[config.mk]
export PLATFORM = asap7
export DESIGN_NAME = coef_bank_ram
export DESIGN_NICKNAME = d
export VERILOG_FILES = /design/src/rtl/coef_pkg.sv /design/src/rtl/coef_sdpram.sv /design/src/rtl/coef_bank_ram.sv
export SDC_FILE = /design/constraint.sdc
export NUM_CORES = 2
export LEC_CHECK = 0
export BUFFER_PORTS_ARGS = -buffer_cell BUFx3_ASAP7_75t_R
export CAP_MARGIN = 10
export CORE_AREA = 2.5 2.5 45.2 41.2
export CORNER = TC
export DETAILED_ROUTE_END_ITERATION = 10
export DIE_AREA = 0 0 47.7 43.7
export GPL_ROUTABILITY_DRIVEN = 0
export HOLD_SLACK_MARGIN = 12.0
export PLACE_DENSITY = 0.84
export SLEW_MARGIN = 30
export SYNTH_ARGS = -nofsm -noshare
export SYNTH_HDL_FRONTEND = slang
export SYNTH_SLANG_ARGS = --single-unit
[constraint.sdc]
# times in ps, capacitances in fF
create_clock -name clk -period 680 [get_ports clk]
set_input_delay 136 -clock clk [delete_from_list [all_inputs] [get_ports clk]]
set_output_delay 136 -clock clk [all_outputs]
set_load 2 [all_outputs]
[src/rtl/coef_pkg.sv]
// Shared widths and the bank-swap state encoding for the coefficient store.
// Latency: n/a (declarations only).
// Backpressure: n/a.
package coef_pkg;

  localparam int COEF_DATA_W = 48;
  localparam int COEF_ADDR_W = 4;

  // IDLE: no swap outstanding; PEND: swap requested, waiting for a safe point.
  typedef enum logic {
    ST_IDLE = 1'b0,
    ST_PEND = 1'b1
  } swap_state_t;

endpackage

[src/rtl/coef_sdpram.sv]
// Simple dual-port RAM: one write port, one read port with ce-gated registered output.
// Latency: one edge from read address to o_q (when i_rd_ce=1).
// Backpressure: none; i_rd_ce=0 holds o_q.
//
// Ports:
//   clk, rst            clock and asynchronous active-high reset (clears o_q only)
//   i_wr_en/ad/data     write port
//   i_rd_ce, i_rd_ad    read enable and address
//   o_q                 registered read data
module coef_sdpram #(
  parameter int DATA_W = 48,
  parameter int AW     = 5
) (
  input  logic              clk,
  input  logic              rst,
  input  logic              i_wr_en,
  input  logic [AW-1:0]     i_wr_ad,
  input  logic [DATA_W-1:0] i_wr_data,
  input  logic              i_rd_ce,
  input  logic [AW-1:0]     i_rd_ad,
  output logic [DATA_W-1:0] o_q
);

  logic [DATA_W-1:0] r_mem [2**AW];
  logic [DATA_W-1:0] r_q;

  // Storage has no reset so it maps onto block RAM and survives a reset.
  always_ff @(posedge clk) begin
    if (i_wr_en) r_mem[i_wr_ad] <= i_wr_data;
  end

  always_ff @(posedge clk or posedge rst) begin
    if (rst)          r_q <= '0;
    else if (i_rd_ce) r_q <= r_mem[i_rd_ad];
  end

  assign o_q = r_q;

endmodule

[src/rtl/coef_bank_ram.sv]
// Double-buffered coefficient store: shadow bank loads while active bank is read; swaps at frame-safe points.
// Latency: two edges from read address (ad or sweep pointer) to dout with ce=oce=1.
// Backpressure: none; ce/oce gate each pipeline stage and hold it when low.
//
// Ports:
//   clk, reset                 clock, asynchronous active-high reset
//   ce, oce                    stage-1 read enable (also steps sweep), stage-2 output enable
//   mode, ad, sweep_last       0: direct address ad; 1: auto-sweep 0..sweep_last
//   wr_en, wr_ad, wr_data      write into the shadow bank
//   swap_req, swap_done        swap request pulse, one-cycle swap-taken pulse
//   active_bank, sweep_ad      bank being read, current sweep pointer
//   dout, dout_valid           coefficient output and its valid flag
module coef_bank_ram
  import coef_pkg::*;
#(
  parameter int DATA_W = COEF_DATA_W,
  parameter int ADDR_W = COEF_ADDR_W
) (
  input  logic              clk,
  input  logic              reset,
  input  logic              ce,
  input  logic              oce,
  input  logic              mode,
  input  logic [ADDR_W-1:0] ad,
  input  logic [ADDR_W-1:0] sweep_last,
  input  logic              wr_en,
  input  logic [ADDR_W-1:0] wr_ad,
  input  logic [DATA_W-1:0] wr_data,
  input  logic              swap_req,
  output logic              swap_done,
  output logic              active_bank,
  output logic [ADDR_W-1:0] sweep_ad,
  output logic [DATA_W-1:0] dout,
  output logic              dout_valid
);

  swap_state_t       r_state, w_state_nxt;
  logic              r_active_bank;
  logic              r_swap_done;
  logic [ADDR_W-1:0] r_sweep_ad;
  logic              r_v1;
  logic [DATA_W-1:0] r_dout;
  logic              r_dout_valid;

  logic [ADDR_W-1:0] w_rd_ad;
  logic              w_at_last;
  logic              w_safe;
  logic              w_fire;
  logic [DATA_W-1:0] w_q1;

  assign w_rd_ad   = mode ? r_sweep_ad : ad;
  assign w_at_last = (r_sweep_ad == sweep_last);
  // In sweep mode the only safe point is the edge that reads the last word of
  // the frame, so the next frame starts cleanly from the other bank.
  assign w_safe    = !mode || (ce && w_at_last);
  assign w_fire    = ((r_state == ST_PEND) || swap_req) && w_safe;

  // Write targets the shadow bank as seen before this edge; on a firing edge
  // that is the bank about to become active.
  coef_sdpram #(
    .DATA_W (DATA_W),
    .AW     (ADDR_W + 1)
  ) u_ram (
    .clk       (clk),
    .rst       (reset),
    .i_wr_en   (wr_en),
    .i_wr_ad   ({~r_active_bank, wr_ad}),
    .i_wr_data (wr_data),
    .i_rd_ce   (ce),
    .i_rd_ad   ({r_active_bank, w_rd_ad}),
    .o_q       (w_q1)
  );

  always_comb begin
    w_state_nxt = r_state;
    case (r_state)
      ST_IDLE: if (swap_req && !w_fire) w_state_nxt = ST_PEND;
      ST_PEND: if (w_fire)              w_state_nxt = ST_IDLE;
      default:                          w_state_nxt = ST_IDLE;
    endcase
  end

  always_ff @(posedge clk or posedge reset) begin
    if (reset) begin
      r_state       <= ST_IDLE;
      r_active_bank <= 1'b0;
      r_swap_done   <= 1'b0;
    end else begin
      r_state     <= w_state_nxt;
      r_swap_done <= w_fire;
      if (w_fire) r_active_bank <= ~r_active_bank;
    end
  end

  always_ff @(posedge clk or posedge reset) begin
    if (reset) begin
      r_sweep_ad <= '0;
    end else if (!mode) begin
      r_sweep_ad <= '0;
    end else if (ce) begin
      r_sweep_ad <= w_at_last ? '0 : r_sweep_ad + ADDR_W'(1);
    end
  end

  always_ff @(posedge clk or posedge reset) begin
    if (reset) begin
      r_v1         <= 1'b0;
      r_dout       <= '0;
      r_dout_valid <= 1'b0;
    end else begin
      if (ce) r_v1 <= 1'b1;
      if (oce) begin
        r_dout       <= w_q1;
        r_dout_valid <= r_v1;
      end
    end
  end

  assign swap_done   = r_swap_done;
  assign active_bank = r_active_bank;
  assign sweep_ad    = r_sweep_ad;
  assign dout        = r_dout;
  assign dout_valid  = r_dout_valid;

endmodule

==> results.tsv <==
stage	metric	value	unit
logic_synthesis	Avg Inst Size Synth	0.135	µm²
setup_path	CP Capture Type	register	
worst_hold_path	Hold WC Path Type	in -> async	
floorplan	I/O pin cnt	122	
setup_path	CP Class	in -> reg	
clocking	CTS clock-pin slew for the worst setup and hold paths	22	ps
place	pre-CTS setup slack	126	ps
status	status	finished, violations left	
finish	fin nets	7556	
clocking	clock root cell	BUFx16f	
finish	commonest non-fill, non-tap cell in the layout	AO21x1	
clocking	Hold-fix buffers, CTS	0	
sta	worst relative slew slack	-0.397	
detailed_routing	vias per cell	9.24	
finish	commonest non-fill, non-tap cells in the layout	AO21x1 (1860), NOR2x1 (1590), DFFHQNx1 (1536)	
clocking	CTS sink count	1641	
finish	Area Overhead vs Synth	3.14	%
clocking	clock buffer depth	3	
logic_synthesis	post-synthesis sequential area ratio	0.460	
place	HPWL Detailed	14700	µm
setup_path	startpoint type of the worst setup path	input port	
place	I/O Buffers	121	
setup_path	Arrival @ worst endpoint	635	ps
logic_synthesis	Post-Syn Instances	7858	
sta	final-report max-slew violation count	136	
power	PwrDens	11900	nW/µm²
clocking	cts repair resizes	0	
sta	Worst Max-Slew Pin Slew	447	ps
power	total power	13.0	mW
global_routing	Overflow after GRT	0	
sta	Setup TNS	0	ps
floorplan	full die area	2080	µm²
detailed_routing	total number of vias	73148	
sta	fin crit share	0.825	
clocking	CTS tree	done	
detailed_routing	M3 routed WL	12300	µm
finish	Filler cells	7642	
power	Peak VDD IR	7.05	mV
sta	fin crit period	561	ps
sta	skew final	13.7	ps
sta	setup ws final	119	ps
detailed_routing	drt drc	0	
clocking	postcts setup bufs	0	
global_routing	largest net degree at the start of global routing	119	
detailed_routing	antenna violation net count after detailed routing	0	
detailed_routing	Avg WL per Cell	3.24	µm
global_routing	All-Layer GR Usage	0.141	
finish	share of layout cells above drive strength 1	0.174	
logic_synthesis	mapped cell area	1060	µm²
logic_synthesis	YS warnings	1	
status	violated checks	max-slew violations	
clocking	number of H-tree levels	3	
setup_path	CP max FO	117	
setup_path	CP Data Required Time	754	ps
detailed_routing	DRT Pass-1 Iters	5	
floorplan	Initial Utilization	0.649	
sta	final setup fails	0	
logic_synthesis	post-synth cell types	41	
floorplan	core area	1640	µm²
finish	ant diodes	0	
sta	final hold vios	0	
finish	final design utilization	0.669	
floorplan	site row count	142	
place	Placed Instance Area	1040	µm²
flow_run	Max Cap Viol	0	
floorplan	Die Wd	47.7	µm
global_routing	number of global-route vias before repair	64663	
detailed_routing	final wirelength	25600	µm
logic_synthesis	Seq cells post-synth	1641	
sta	RSZ-0062 raised after global routing	false	
detailed_routing	M2 Wirelength	8350	µm
detailed_routing	routed wl M4	4130	µm
power	leakage power	880	nW
sta	fmax	1780	MHz
clocking	worst skew pair latency	103	ps
floorplan	Die Y-Extent	43.7	µm
detailed_routing	DRT iter0 DRCs	2433	
global_routing	wire length of the first global-routing pass	37600	µm
finish	fin area	1090	µm²
clocking	CTS buffer count	83	
worst max-delay path, stage by stage:
cell and delay [ps]:
BUFx3 27, INVx3 29, NAND2x2 45, BUFx10 52, AND3x1 67, OA33x2 41
OA211x2 41, OAI22x1 15, AO221x2 38
routing by layer:
layer / vias to the layer above / track usage / share of wire
M7: - / 0.000319 / 0.00023
M2: 39688 / 0.334 / 0.33
M1: 26538 / - / -
M3: 6406 / 0.290 / 0.48
M5: 11 / 0.0297 / 0.033
M4: 503 / 0.0336 / 0.16
M6: 2 / 0.0000877 / 0.00051
cell families after synthesis:
| kind of cell | share of synthesized area |
|---|---|
| AND/OR/NAND/NOR | 0.206 |
| flip-flops | 0.460 |
| buffers and inverters | 0.0639 |
| AO/OA/AOI/OAI | 0.270 |
| other | 0.0000412 |
| XOR/XNOR | 0.000756 |
power breakdown:
| group | internal (mW) | switching (mW) |
|---|---|---|
| Sequential | 5.55 | 1.08 |
| Clock | 1.45 | 1.01 |
| Combinational | 2.45 | 1.50 |
| Total | 9.46 | 3.58 |
synth_stat cells:
cell	instances	share of area
OA22x2	138	0.019
NAND2x1	63	0.0052
AO221x2	44	0.0067
OA31x2	1	0.00021
INVx3	2	0.00014
AO32x1	5	0.00055
XNOR2x2	5	0.00076
AO221x1	5	0.00069
OAI22x1	61	0.0084
OR2x2	1	0.000082
NOR2x1	1590	0.13
OA222x2	46	0.0076
BUFx10	4	0.00077
BUFx8	1	0.00016
AOI21x1	1	0.00011
OA211x2	96	0.011
BUFx4f	3	0.00033
AOI22x1	1	0.00014
INVx2	2	0.00011
BUFx6f	5	0.00069
BUFx2	821	0.056
OR3x1	289	0.024
DFFHQNx1	1536	0.42
BUFx12f	1	0.00025
AND2x2	37	0.0031
NOR3x1	1	0.00015
OR4x1	2	0.00019
DFFASRHQNx1	105	0.038
AO21x1	1860	0.15
AND4x1	52	0.0050
AO31x2	3	0.00066
AOI211x1	65	0.011
BUFx3	27	0.0022
INVx1	67	0.0028
OA21x2	326	0.031
AO33x2	46	0.0063
AO22x1	3	0.00037
AND3x1	440	0.036
TIEHIx1	1	0.000041
NAND2x2	6	0.00082
OA33x2	96	0.013
registers in the layout, summed over array words and instances (netlist names):
register     cells
u_ram.o_q       48
r_state          1
swap_done        1
active_bank      1
r_v1             1
dout            48
dout_valid       1
u_ram.r_mem   1536
sweep_ad         4
per-stage QoR:
step / std cells / hold WS (ps)
6_report: 7913 / 45.5
5_1_grt: 7913 / 38.7
4_1_cts: 7899 / 56.5
3_5_place_dp: 7746 / 56.3
3_3_place_gp: 7740 / 54.6
2_1_floorplan: 7962 / 52.7
cell type report:
class                   count  area [µm²]  area share
clock buffers             133        44.1      0.0403
clock inverters            20        2.33     0.00213
inverters                  71        3.24     0.00296
multi-input cells        5283         505       0.462
flip-flops and latches   1641         488       0.446
well taps                 356        10.4     0.00949
tie cells                 105        4.59     0.00420
repair buffers            304        36.3      0.0332
worst paths after layout:
check | startpoint | endpoint | slack, ps | cells past startpoint
worst max-delay path | mode | u_ram.o_q[21] | 119 | 9
worst min-delay path | reset | u_ram.o_q[32] | 45 | 2
worst max register to register | sweep_ad[1] | u_ram.o_q[28] | 129 | 8
worst min register to register | r_v1 | r_v1 | 57 | 1
max in group asynchronous | reset | u_ram.o_q[10] | 537 | 3
min in group clk | r_v1 | r_v1 | 57 | 1
(Power assumes the default switching activity.)
